File: config.mk
export PLATFORM = ihp-sg13g2
export DESIGN_NAME = dds_profile_sequencer
export DESIGN_NICKNAME = d
export VERILOG_FILES = /design/src/rtl/dds_profile_sequencer.sv
export SDC_FILE = /design/constraint.sdc
export NUM_CORES = 1
export LEC_CHECK = 0
export BUFFER_PORTS_ARGS = -buffer_cell sg13g2_buf_2
export CAP_MARGIN = 10
export CORE_MARGIN = 35
export CORE_UTILIZATION = 50
export CTS_CLUSTER_SIZE = 4
export DETAILED_ROUTE_END_ITERATION = 16
export PLACE_DENSITY = 0.75
export REMOVE_ABC_BUFFERS = 1
export SETUP_SLACK_MARGIN = 0.5
export SYNTH_ARGS = -nofsm -noshare
export SYNTH_HDL_FRONTEND = slang
export SYNTH_SLANG_ARGS = --single-unit
File: constraint.sdc
create_clock -name clk -period 9.48 [get_ports clk]
set_clock_uncertainty 0.2 [all_clocks]
set_input_delay 1.422 -clock clk [delete_from_list [all_inputs] [get_ports clk]]
set_output_delay 1.422 -clock clk [all_outputs]
set_load 0.01 [all_outputs]
File: src/rtl/dds_profile_sequencer.sv
// Timed frequency/phase profile sequencer feeding the DDS phase MAC (A, B, C, E registers).
// Optional late-command counter is built when DDS_LATE_CNT_EN is defined.
module dds_profile_sequencer #(
  parameter int MUL_K = 4
) (
  input  logic        clk,
  input  logic        resetn,
  input  logic [47:0] counter,
  input  logic        cmd_valid,
  output logic        cmd_ready,
  input  logic [47:0] cmd_freq,
  input  logic [13:0] cmd_phase,
  input  logic [47:0] cmd_time,
  input  logic        cmd_continuous,
  output logic [47:0] time_offset,
  output logic [47:0] freq,
  output logic [13:0] phase,
  output logic [47:0] accu_phase,
  output logic        update_pulse,
  output logic        late,
  output logic [15:0] late_cnt
);

  localparam int MUL_CYCLES = 48 / MUL_K;
  localparam int CW = (MUL_CYCLES > 1) ? $clog2(MUL_CYCLES) : 1;
  localparam logic [CW-1:0] MUL_LAST = CW'(MUL_CYCLES - 1);

  typedef enum logic [1:0] {S_IDLE, S_MUL, S_WAIT, S_APPLY} state_t;

  state_t        r_state;
  state_t        w_state_next;
  logic          w_accept;
  logic          w_mul_step;
  logic          w_mul_done;
  logic          w_apply;

  logic          r_ready;
  logic [47:0]   r_cmd_time;
  logic [47:0]   r_cmd_freq;
  logic [13:0]   r_cmd_phase;
  logic          r_cmd_cont;
  logic [47:0]   r_mcand;
  logic [47:0]   r_mplier;
  logic [47:0]   r_prod;
  logic [CW-1:0] r_mul_cnt;
  logic          r_wait_entry;
  logic          r_late_pend;

  logic [47:0]   r_time_offset;
  logic [47:0]   r_freq;
  logic [13:0]   r_phase;
  logic [47:0]   r_accu;
  logic          r_update;
  logic          r_late;

  logic [47:0]   w_diff;
  logic          w_reached;
  logic          w_past;
  logic [47:0]   w_pp [MUL_K];
  logic [47:0]   w_step_sum;
  logic [47:0]   w_accu_next;

  // Signed distance to the commanded timestamp; mod-2^48 so wrap-around is a forward step.
  assign w_diff    = counter - r_cmd_time;
  assign w_reached = ~w_diff[47];
  assign w_past    = ~w_diff[47] && (w_diff != 48'd0);

  // MUL_K partial products of the shift-add multiplier, one per multiplier bit retired this cycle.
  generate
    for (genvar gi = 0; gi < MUL_K; gi++) begin : g_pp
      assign w_pp[gi] = r_mplier[gi] ? (r_mcand << gi) : 48'd0;
    end
  endgenerate

  always_comb begin
    w_step_sum = 48'd0;
    for (int j = 0; j < MUL_K; j++) begin
      w_step_sum = w_step_sum + w_pp[j];
    end
  end

  assign w_accu_next = r_cmd_cont ? (r_accu + r_prod) : 48'd0;

  always_ff @(posedge clk) begin
    if (!resetn) begin
      r_state <= S_IDLE;
    end else begin
      r_state <= w_state_next;
    end
  end

  always_comb begin
    w_state_next = r_state;
    w_accept     = 1'b0;
    w_mul_step   = 1'b0;
    w_mul_done   = 1'b0;
    w_apply      = 1'b0;
    case (r_state)
      S_IDLE: begin
        if (cmd_valid && r_ready) begin
          w_accept     = 1'b1;
          w_state_next = S_MUL;
        end
      end
      S_MUL: begin
        w_mul_step = 1'b1;
        if (r_mul_cnt == MUL_LAST) begin
          w_mul_done   = 1'b1;
          w_state_next = S_WAIT;
        end
      end
      S_WAIT: begin
        if (w_reached) begin
          w_state_next = S_APPLY;
        end
      end
      S_APPLY: begin
        w_apply      = 1'b1;
        w_state_next = S_IDLE;
      end
      default: w_state_next = S_IDLE;
    endcase
  end

  always_ff @(posedge clk) begin
    if (!resetn) begin
      r_ready       <= 1'b0;
      r_cmd_time    <= 48'd0;
      r_cmd_freq    <= 48'd0;
      r_cmd_phase   <= 14'd0;
      r_cmd_cont    <= 1'b0;
      r_mcand       <= 48'd0;
      r_mplier      <= 48'd0;
      r_prod        <= 48'd0;
      r_mul_cnt     <= '0;
      r_wait_entry  <= 1'b0;
      r_late_pend   <= 1'b0;
      r_time_offset <= 48'd0;
      r_freq        <= 48'd0;
      r_phase       <= 14'd0;
      r_accu        <= 48'd0;
      r_update      <= 1'b0;
      r_late        <= 1'b0;
    end else begin
      r_ready      <= (w_state_next == S_IDLE);
      r_wait_entry <= w_mul_done;
      r_update     <= w_apply;
      // Operands come from the current (old) A/B, which stay frozen until APPLY.
      if (w_accept) begin
        r_cmd_time  <= cmd_time;
        r_cmd_freq  <= cmd_freq;
        r_cmd_phase <= cmd_phase;
        r_cmd_cont  <= cmd_continuous;
        r_mcand     <= cmd_time - r_time_offset;
        r_mplier    <= r_freq;
        r_prod      <= 48'd0;
        r_mul_cnt   <= '0;
        r_late_pend <= 1'b0;
        r_late      <= 1'b0;
      end
      if (w_mul_step) begin
        r_prod    <= r_prod + w_step_sum;
        r_mcand   <= r_mcand << MUL_K;
        r_mplier  <= r_mplier >> MUL_K;
        r_mul_cnt <= r_mul_cnt + 1'b1;
      end
      if ((r_state == S_WAIT) && r_wait_entry && w_past) begin
        r_late_pend <= 1'b1;
      end
      if (w_apply) begin
        r_time_offset <= r_cmd_time;
        r_freq        <= r_cmd_freq;
        r_phase       <= r_cmd_phase;
        r_accu        <= w_accu_next;
        r_late        <= r_late_pend;
      end
    end
  end

`ifdef DDS_LATE_CNT_EN
  logic [15:0] r_late_cnt;

  always_ff @(posedge clk) begin
    if (!resetn) begin
      r_late_cnt <= 16'h0;
    end else if (w_apply && r_late_pend && (r_late_cnt != 16'hFFFF)) begin
      r_late_cnt <= r_late_cnt + 16'h1;
    end
  end

  assign late_cnt = r_late_cnt;
`else
  assign late_cnt = 16'h0;
`endif

  assign cmd_ready    = r_ready;
  assign time_offset  = r_time_offset;
  assign freq         = r_freq;
  assign phase        = r_phase;
  assign accu_phase   = r_accu;
  assign update_pulse = r_update;
  assign late         = r_late;

endmodule

==> key figures, run 1 <==
Critical path
  • Critical Path Source Type: flip-flop
  • Critical Path Stages: 31
  • Reg2Reg Depth: 31
  • Max FO, Critical Path: 8
  • Crit end category: flip-flop
  • Most used cell, CP: buf_1
  • Worst EP required: 9.53 ns
  • Largest delay share family, worst path: buffers and inverters
  • Critical Path AT: 5.54 ns
  • CP bufs+invs: 9
  • CP peak stage delay: 0.27 ns
  • WS Path Type: reg -> reg
  • Slowest CP cell: o21ai_1

STA
  • Post-route setup TNS: 0 ns
  • Worst-margin pin slew: 0.379 ns
  • Final hold slack: 0.0871 ns
  • F_max: 182 MHz
  • Slew headroom: 0.849
  • Period utilisation layout: 0.579
  • Pins over their fanout limit: 1
  • Tmin final: 5.49 ns
  • Slew Viols, Final: 0
  • Endpoints failing hold: 0
  • Setup-failing EPs final: 0
  • RSZ-0062 raised after global routing: no

Power
  • Switch Pwr: 0.975 mW
  • Combinational power share: 0.053
  • Int Power: 4.54 mW
  • Leakage power: 3570 nW
  • Clk pwr share: 0.492
  • Pwr dens: 76.7 nW/µm²
  • Net Sw Frac: 0.177
  • Maximum vdd drop: 2.48 mV
  • Seq pwr share: 0.455

Yosys
  • Sequential-to-total area share from yosys stat: 0.332
  • Top FF cell, synth: dfrbpq_1
  • Top-area cell type share of the netlist area: 0.332
  • Cells after Synth: 4933
  • Leading area contributor after synthesis: dfrbpq_1
  • Synth unique cells: 40
  • Register bit count reported by yosys: 424
  • Top post-synthesis cells by area: dfrbpq_1 33%, nand2_1 12%, xnor2_1 9.1%
  • Post-Syn Area: 62600 µm²
  • Synth warn: 1
  • Mean post-synth cell area: 12.7 µm²

Die
  • Tapcell Cnt: 0
  • Io pins: 339
  • Die ar.: 180000 µm²
  • DIE HEIGHT: 424 µm
  • Total core area: 123000 µm²
  • Initial Utilization: 0.509
  • Rows: 92
  • Die width: 424 µm

Route
  • Metal4 routed wirelength: 5910 µm
  • Post-route ant nets: 0
  • DR pass1 iterations: 5
  • DRT Wirelength: 149000 µm
  • Initial DRC Count: 2039
  • Vias per inst: 6.02
  • DRT Metal2 WL: 75300 µm
  • Max Used Layer: Metal5
  • DR WL/cell: 27.0 µm
  • Detailed-route via count: 33300
  • Drc violations: 0
  • Metal3 wire len: 67800 µm

Placement
  • Gpl congestion: 0.558
  • Placed Cells: 5401
  • I/O Buffers: 322
  • Placed instance area: 66100 µm²
  • Post-DP HPWL: 122000 µm

Cells and area
  • Number of fill cells: 6773
  • # diodes: 0
  • Design area: 71900 µm²
  • Area added between synthesis and finish: 14.9%
  • Fin nets: 5689
  • Post-Layout Cell Count: 5531
  • Share of layout cells above drive strength 1: 0.0841
  • Util after Layout: 0.585

Clocking
  • Hold-fix buffers, CTS: 0
  • CTS root buffer: buf_16
  • CTS max path bufs: 3
  • Worst-path clk slew: 0.02 ns
  • Skew-Pair Late Insertion Delay: 0.37 ns
  • CTS tree: built
  • Post_cts resized: 0
  • # H-tree levels: 4
  • Num CTS Buffers: 123
  • Setup repair bufs after CTS: 0
  • CTS Sinks: 424

Global routing
  • First-pass GRT wire length: 225000 µm
  • Initial antenna violation count: 4
  • Total track usage: 0.105
  • Total grt overflow: 0
  • Largest net degree at the start of global routing: 17
  • Vias in the first global route: 32600

Run status
  • Failing checks: max-fanout violations
  • Run status: finished with violations

Run
  • Max cap viols: 0

Hold path
  • Worst hold-check path type: reg -> reg
  • Hold depth: 2
[registers in the layout (all words and copies together), names as in the netlist, 2 cells and up]
name and flops:
freq 48, time_offset 48, r_cmd_phase 14, r_mcand 48, phase 14, accu_phase 48, r_cmd_time 48, r_prod 48
r_state 2, r_mul_cnt 4, r_cmd_freq 48, r_mplier 48
[power by group through the flow]
stage | logic, mW | registers [mW] | clock network (mW)
floorplan | 0.182 | 2.52 | 0
global placement | 0.282 | 2.53 | 0
detailed placement | 0.286 | 2.53 | 0
CTS | 0.288 | 2.51 | 2.73
global route | 0.329 | 2.51 | 2.81
finish | 0.294 | 2.51 | 2.71
[cell usage in the layout (no fill, tap or decap), drive strengths merged]
cell type,count
inv,133
tielo,16
nand2b,132
buf,770
mux4,1
a22oi,204
or4,4
nor2,322
a21oi,514
or3,9
nand2,1000
nand4,56
and2,80
dfrbpq,424
nand3,106
nor3,92
and3,19
tiehi,424
and4,5
xor2,118
a221oi,42
nand3b,18
xnor2,392
nor2b,139
o21ai,316
dlygate4sd3,1
or2,43
mux2,22
nor4,28
a21o,101
[worst min-delay path, cell delays in order (launching register included)]
cell and delay [ns]:
dfrbpq_1 0.17, nand2_1 0.03, a21oi_1 0.05
[cell usage after synthesis (all sizes together), types with 22 or more instances]
cell type / count
or2: 43
nor2b: 139
nand4: 56
mux2: 22
a21o: 101
a221oi: 42
nand3: 106
nor4: 28
a21oi: 514
dfrbpq: 424
o21ai: 316
nand2: 1000
nor3: 92
buf: 611
and2: 80
nor2: 322
xor2: 118
xnor2: 392
a22oi: 204
inv: 133
nand2b: 132
[per-layer routing]
metal | up-vias | GRT usage
Metal2 | 15000 | 0.252
Metal3 | 949 | 0.174
Metal4 | 17 | 0.00227
Metal5 | - | 0
Metal1 | 17300 | -
[cell type report]
class                           count  area, µm²  share of cell area
Inverter                          133        726              0.0101
Clock buffer                      129       5850              0.0813
Sequential cell                   424      20800               0.289
Tie cell                          440       3190              0.0444
Multi-Input combinational cell   3763      36100               0.502
Timing Repair Buffer              642       5250              0.0730
[stage by stage]
step	worst slack, ns	total power, mW
5_1_grt	3.42	5.65
3_3_place_gp	4.13	2.81
2_1_floorplan	3.54	2.70
6_report	3.99	5.52
3_5_place_dp	3.99	2.81
4_1_cts	4.06	5.52
[kinds of logic (layout without fill, tap and decap cells)]
logic type	Yosys count	after routing	synth area share
flip-flops	424	424	0.332
multiplexers	23	23	0.00699
other	2	440	0.000232
XOR/XNOR	510	510	0.118
AO/OA/AOI/OAI	1177	1177	0.186
AND/OR/NAND/NOR	2053	2053	0.266
buffers and inverters	744	904	0.0906
[path summary, 6_finish.rpt]
kind	startpoint	slack, ns	to
max	r_mplier[3]	3.99	r_prod[47]
min	r_cmd_freq[7]	0.09	freq[7]
max reg2reg	r_mplier[3]	3.99	r_prod[47]
min reg2reg	r_cmd_freq[7]	0.09	freq[7]
(Power assumes the default switching activity.)
==> run 2: changes to the inputs <==
PLACE_DENSITY = 0.78   (was 0.75)
clock period = 4.6 ns   (was 9.48 ns; I/O delays follow)
==> run 2 against run 1 <==
The flow still finishes with violations (max-fanout violations). Setup slack got worse by 3.7 ns. Clock power increased by 110%. Die area unchanged. Global-route usage increased by 0.31 points. Routed wire length increased by 4.7%. Utilization increased by 1.7 points. Total power increased by 110%. Sequential power increased by 110%. Clock-buffer cell count unchanged. Non-clock buffer count increased by 206. Critical path type unchanged. Highest routed layer unchanged.
==> key figures, run 2 (synthesis results as in run 1) <==
Run status
  • Run status: finished with violations
  • Failing checks: max-fanout violations

Power
  • Total power: 11.4 mW (+110%)
  • Maximum vdd drop: 4.64 mV (+87%)
  • Pwr dens: 154 nW/µm² (+100%)
  • Leakage power: 3490 nW (-2.5%)

Cells and area
  • Fin nets: 5895 (+3.6%)
  • Commonest non-fill, non-tap cells in the layout: 991 x nand2_1, 491 x a21oi_1, 458 x buf_1, 424 x tiehi, 412 x dfrbpq_1
  • Design area: 74100 µm² (+3.0%)
  • Number of fill cells: 6590 (-2.7%)
  • Multi-input logic area: 36500 µm² (+0.87%)
  • # diodes: 0 (unchanged)
  • Register area: 20800 µm² (+0.10%)
  • Share of layout cells above drive strength 1: 0.105 (+0.0209)
  • Area added between synthesis and finish: 18.3%
  • Commonest non-fill, non-tap cell in the layout: nand2_1

Global routing
  • Initial antenna violation count: 4 (unchanged)
  • Vias in the first global route: 33000 (+1.0%)
  • Total grt overflow: 0 (unchanged)
  • Largest net degree at the start of global routing: 17 (unchanged)
  • Total track usage: 0.108 (+0.00310)
  • First-pass GRT wire length: 231000 µm (+2.4%)

Clocking
  • Skew-Pair Late Insertion Delay: 0.39 ns (+0.02 ns)
  • CTS root buffer: buf_16
  • CTS Sinks: 424 (unchanged)
  • # H-tree levels: 4 (unchanged)
  • Num CTS Buffers: 123 (unchanged)
  • Worst-path clk slew: 0.03 ns (about the same)
  • Hold-fix buffers, CTS: 0 (unchanged)
  • CTS tree: built
  • CTS max path bufs: 3 (unchanged)

Placement
  • Placed instance area: 66400 µm² (+0.55%)
  • Post-DP HPWL: 123000 µm (+1.1%)
  • Gpl congestion: 0.565 (+1.2%)
  • I/O Buffers: 322 (unchanged)

Die
  • Total core area: 123000 µm² (unchanged)
  • Tapcell Cnt: 0 (unchanged)
  • Die ar.: 180000 µm² (unchanged)
  • DIE HEIGHT: 424 µm (unchanged)
  • Rows: 92 (unchanged)
  • Initial Utilization: 0.509 (unchanged)
  • Die width: 424 µm (unchanged)
  • Io pins: 339 (unchanged)

Critical path
  • Worst EP required: 4.64 ns (-4.89 ns)
  • Critical Path AT: 4.35 ns (-1.19 ns)
  • Most used cell, CP: buf_1
  • CP peak stage delay: 0.26 ns (about the same)
  • Critical Path Source Type: flip-flop
  • WS Path Type: reg -> reg
  • Crit. Startpoint: r_mcand[1]
  • Max FO, Critical Path: 6 (-2)
  • Crit end category: flip-flop
  • RR Startpoint: r_mcand[1]
  • Slowest CP cell: a221oi_1

Route
  • DR WL/cell: 27.2 µm (+0.93%)
  • Detailed-route via count: 34700 (+4.2%)
  • Drc violations: 0 (unchanged)
  • Initial DRC Count: 2157 (+5.8%)
  • DR pass1 iterations: 5 (unchanged)
  • Post-route ant nets: 0 (unchanged)
  • DRT Wirelength: 156000 µm (+4.7%)
  • Vias per inst: 6.05 (+0.50%)

STA
  • Worst-margin pin slew: 0.563 ns (+0.184 ns)
  • Slew Viols, Final: 0 (unchanged)
  • Slew headroom: 0.775 (-0.0733)
  • Endpoints failing hold: 0 (unchanged)
  • Period utilisation layout: 0.936 (+0.357)
  • Tmin final: 4.31 ns (-1.18 ns)
  • Pins over their fanout limit: 1 (unchanged)
  • F_max: 232 MHz (+27%)
  • RSZ-0062 raised after global routing: yes
  • Setup-failing EPs final: 0 (unchanged)

Run
  • Max cap viols: 0 (unchanged)

Hold path
  • Worst hold-check path type: reg -> reg
  • Hold_sp: r_cmd_freq[13]
-- run 2: cell count changes in the layout (fill, tap and decap cells not counted), moves of 12 or more --
cell / previous run / this run
buf_2: 322 / 373
dfrbpq_2: 0 / 12
a21oi_1: 510 / 491
dfrbpq_1: 424 / 412
buf_1: 319 / 458
a21oi_2: 4 / 23
-- run 2: through the flow --
step / cells / TNS [ns] / util / hold WS, ns / setup WS (ns)
floorplan: 4760 / -102.73 / - / 0.0657 / -1.04
CTS: 5640 / 0 / 0.594 / 0.0771 / 0.478
detailed placement: 5436 / -0.112 / 0.540 / 0.0815 / -0.112
global route: 5737 / -0.000322 / 0.602 / 0.0839 / -0.000322
global placement: 5436 / -0.0948 / 0.540 / 0.0729 / -0.0948
finish: 5737 / 0 / 0.602 / 0.0865 / 0.293
-- run 2: layout make-up --
| class | count | area share |
|---|---|---|
| clock buffer | 129 | 0.0790 |
| inverter | 133 | 0.00980 |
| multi-input combinational | 3763 | 0.492 |
| sequential | 424 | 0.281 |
| tie | 440 | 0.0431 |
| timing repair buffer | 848 | 0.0951 |
-- run 2: critical path: cells and delay by family, from the launching register on --
| family | cells | cell delay (ns) |
|---|---|---|
| compound gates | 6 | 0.82 |
| buf+inv | 23 | 1.59 |
| flops | 1 | 0.22 |
| xor+xnor | 5 | 0.77 |
| simple gates | 5 | 0.57 |
-- run 2: metal layers --
layer	wire [µm]	part of all wire	track usage	up-vias
Metal4	9230	0.059	0.00426	24
Metal5	184	0.0012	0	-
Metal1	-	-	-	17700
Metal2	76200	0.49	0.256	15600
Metal3	70500	0.45	0.180	1333
-- run 2: worst paths after layout --
kind,end,slack [ns],cells after the start
hold / removal,freq[13],0.09,2
setup / recovery,r_prod[8],0.29,39
hold reg to reg,freq[13],0.09,2
setup reg to reg,r_prod[8],0.29,39
-- run 2: power by group --
group,internal [mW],switching [mW]
clock network,4.05,1.55
logic,0.210,0.413
registers,5.11,0.0707
total,9.37,2.03
-- run 2: timing repair --
action	4_1_cts	5_1_grt
pin swaps	59	139
endpoints found under the setup margin	18	39
gates resized for setup	28	81
setup buffers	75	97
==> run 3: changes to the inputs <==
CORE_ASPECT_RATIO = 0.75   (was not set)
CTS_CLUSTER_DIAMETER = 100   (was not set)
==> run 3 against run 2 <==
The run still ends with max-fanout violations unresolved. Via count up 1.8%. Combinational power up 3%. First-iteration DRC count up 10%. Sequential share of layout area down 0.23 points. Hold slack better by 0.0041 ns. Setup slack better by 0.19 ns. Total power up 0.28%. Largest power group unchanged.
==> key figures, run 3 (synthesis results as in run 1) <==
Clocking
  • CTS Sinks: 424 (unchanged)
  • CTS tree: built
  • # H-tree levels: 4 (unchanged)
  • Worst-path clk slew: 0.02 ns (about the same)
  • Num CTS Buffers: 124 (+0.81%)
  • CTS max path bufs: 3 (unchanged)
  • Skew-Pair Late Insertion Delay: 0.38 ns (about the same)
  • CTS root buffer: buf_16

Critical path
  • Reg2reg end: r_prod[47]
  • Crit. Startpoint: r_mcand[1]
  • Most used cell, CP: a221oi_1
  • Crit end category: flip-flop
  • Crit path capture: r_prod[47]
  • CP peak stage delay: 0.23 ns (-0.03 ns)
  • Max FO, Critical Path: 7 (+1)
  • Critical Path Source Type: flip-flop
  • Reg2Reg Depth: 31 (-21%)
  • Worst EP required: 4.62 ns (-0.02 ns)
  • Critical Path AT: 4.13 ns (-0.22 ns)
  • RR Startpoint: r_mcand[1]
  • Slowest CP cell: a221oi_1
  • R2r setup slk: 0.48 ns (+0.19 ns)
  • WS Path Type: reg -> reg

Die
  • Rows: 80 (-13%)
  • Die width: 479 µm (+13%)
  • Initial Utilization: 0.507 (-0.00206)
  • Die ar.: 180000 µm² (+0.29%)
  • Io pins: 339 (unchanged)
  • Total core area: 124000 µm² (+0.41%)
  • Tapcell Cnt: 0 (unchanged)
  • DIE HEIGHT: 376 µm (-11%)

Hold path
  • Worst hold-check path type: reg -> reg

Cells and area
  • # diodes: 0 (unchanged)
  • Multi-input logic area: 36500 µm² (+0.17%)
  • Design area: 74700 µm² (+0.81%)
  • Area added between synthesis and finish: 19.3%
  • Commonest non-fill, non-tap cell in the layout: nand2_1
  • Register area: 20800 µm² (unchanged)
  • Commonest non-fill, non-tap cells in the layout: 985 x nand2_1, 490 x a21oi_1, 479 x buf_1, 424 x tiehi, 412 x dfrbpq_1
  • Number of fill cells: 6623 (+0.50%)
  • Share of layout cells above drive strength 1: 0.110 (+0.00506)
  • Fin nets: 5937 (+0.71%)
  • Util after Layout: 0.604 (+0.00241)

Global routing
  • Total track usage: 0.111 (+0.00219)
  • Total grt overflow: 0 (unchanged)
  • Initial antenna violation count: 3 (-1)
  • First-pass GRT wire length: 238000 µm (+3.1%)
  • Largest net degree at the start of global routing: 17 (unchanged)
  • Vias in the first global route: 33800 (+2.7%)

Power
  • Maximum vdd drop: 7.52 mV (+62%)
  • Leakage power: 3490 nW (+0.11%)
  • Pwr dens: 153 nW/µm² (-0.53%)
  • Total power: 11.4 mW (+0.28%)

Run status
  • Run status: finished with violations
  • Failing checks: max-fanout violations

STA
  • Slew Viols, Final: 0 (unchanged)
  • F_max: 243 MHz (+4.7%)
  • Pins over their fanout limit: 1 (unchanged)
  • Tmin final: 4.12 ns (-0.191 ns)
  • Slew headroom: 0.716 (-0.0592)
  • Endpoints failing hold: 0 (unchanged)
  • Period utilisation layout: 0.895 (-0.0416)
  • Post-route setup TNS: 0 ns (unchanged)
  • Worst-margin pin slew: 0.712 ns (+0.148 ns)
  • RSZ-0062 raised after global routing: yes
  • Setup-failing EPs final: 0 (unchanged)

Route
  • Detailed-route via count: 35400 (+1.8%)
  • Initial DRC Count: 2382 (+10%)
  • DRT Wirelength: 162000 µm (+3.9%)
  • Vias per inst: 6.12 (+1.0%)
  • DR WL/cell: 28.1 µm (+3.1%)
  • Drc violations: 0 (unchanged)
  • DR pass1 iterations: 5 (unchanged)
  • Post-route ant nets: 0 (unchanged)

Placement
  • Gpl congestion: 0.552 (-2.3%)
  • I/O Buffers: 322 (unchanged)
  • Placed instance area: 66300 µm² (-0.14%)
  • Post-DP HPWL: 127000 µm (+3.3%)

Run
  • Max cap viols: 0 (unchanged)
run 3: critical path, delay by kind of cell, from the launching register on:
family / cells / cell delay [ns]
buf+inv: 8 / 0.90
compound gates: 12 / 1.54
simple gates: 8 / 0.71
flops: 1 / 0.22
xor+xnor: 3 / 0.38
run 3: worst min path at each step:
| stage | startpoint | endpoint | slack [ns] | cells after the start |
|---|---|---|---|---|
| floorplan | r_late_pend | r_late_pend | 0.07 | 2 |
| global placement | r_cmd_phase[0] | phase[0] | 0.08 | 2 |
| detailed placement | r_cmd_phase[8] | phase[8] | 0.08 | 2 |
| CTS | r_cmd_freq[44] | freq[44] | 0.08 | 2 |
| global route | r_mplier[20] | r_mplier[16] | 0.02 | 2 |
| finish | r_cmd_freq[46] | freq[46] | 0.09 | 2 |
run 3: metal layers:
metal	track usage	up-vias	wire length, µm	part of all wire
Metal5	0.000261	-	316	0.0019
Metal4	0.00339	26	8520	0.053
Metal3	0.193	1335	76300	0.47
Metal2	0.250	16200	77100	0.48
Metal1	-	17800	-	-
run 3: where the power goes:
group | switching (mW) | internal, mW | total (mW)
registers | 0.0676 | 5.11 | 5.17
logic | 0.431 | 0.209 | 0.641
clock network | 1.56 | 4.05 | 5.62
run 3: final cells by class:
class	instances	area share
clock inverter	4	0.000292
clock buffer	129	0.0784
tie	440	0.0428
sequential	424	0.278
timing repair buffer	889	0.101
inverter	133	0.00977
multi-input combinational	3763	0.489
run 3: what timing repair did:
action / CTS / global route
gates resized for setup: 29 / 145
setup endpoints to repair: 21 / 37
hold buffers: 0 / 3
pin swaps: 53 / 190
setup buffers: 68 / 151
hold endpoints to repair: 0 / 3
run 3: through the flow:
step	hold slack, ns	setup WS, ns	instances
CTS	0.0782	0.415	5628
finish	0.0905	0.485	5782
global placement	0.0771	-0.148	5427
floorplan	0.0657	-1.04	4760
global route	0.0194	0.155	5782
detailed placement	0.0837	-0.105	5427
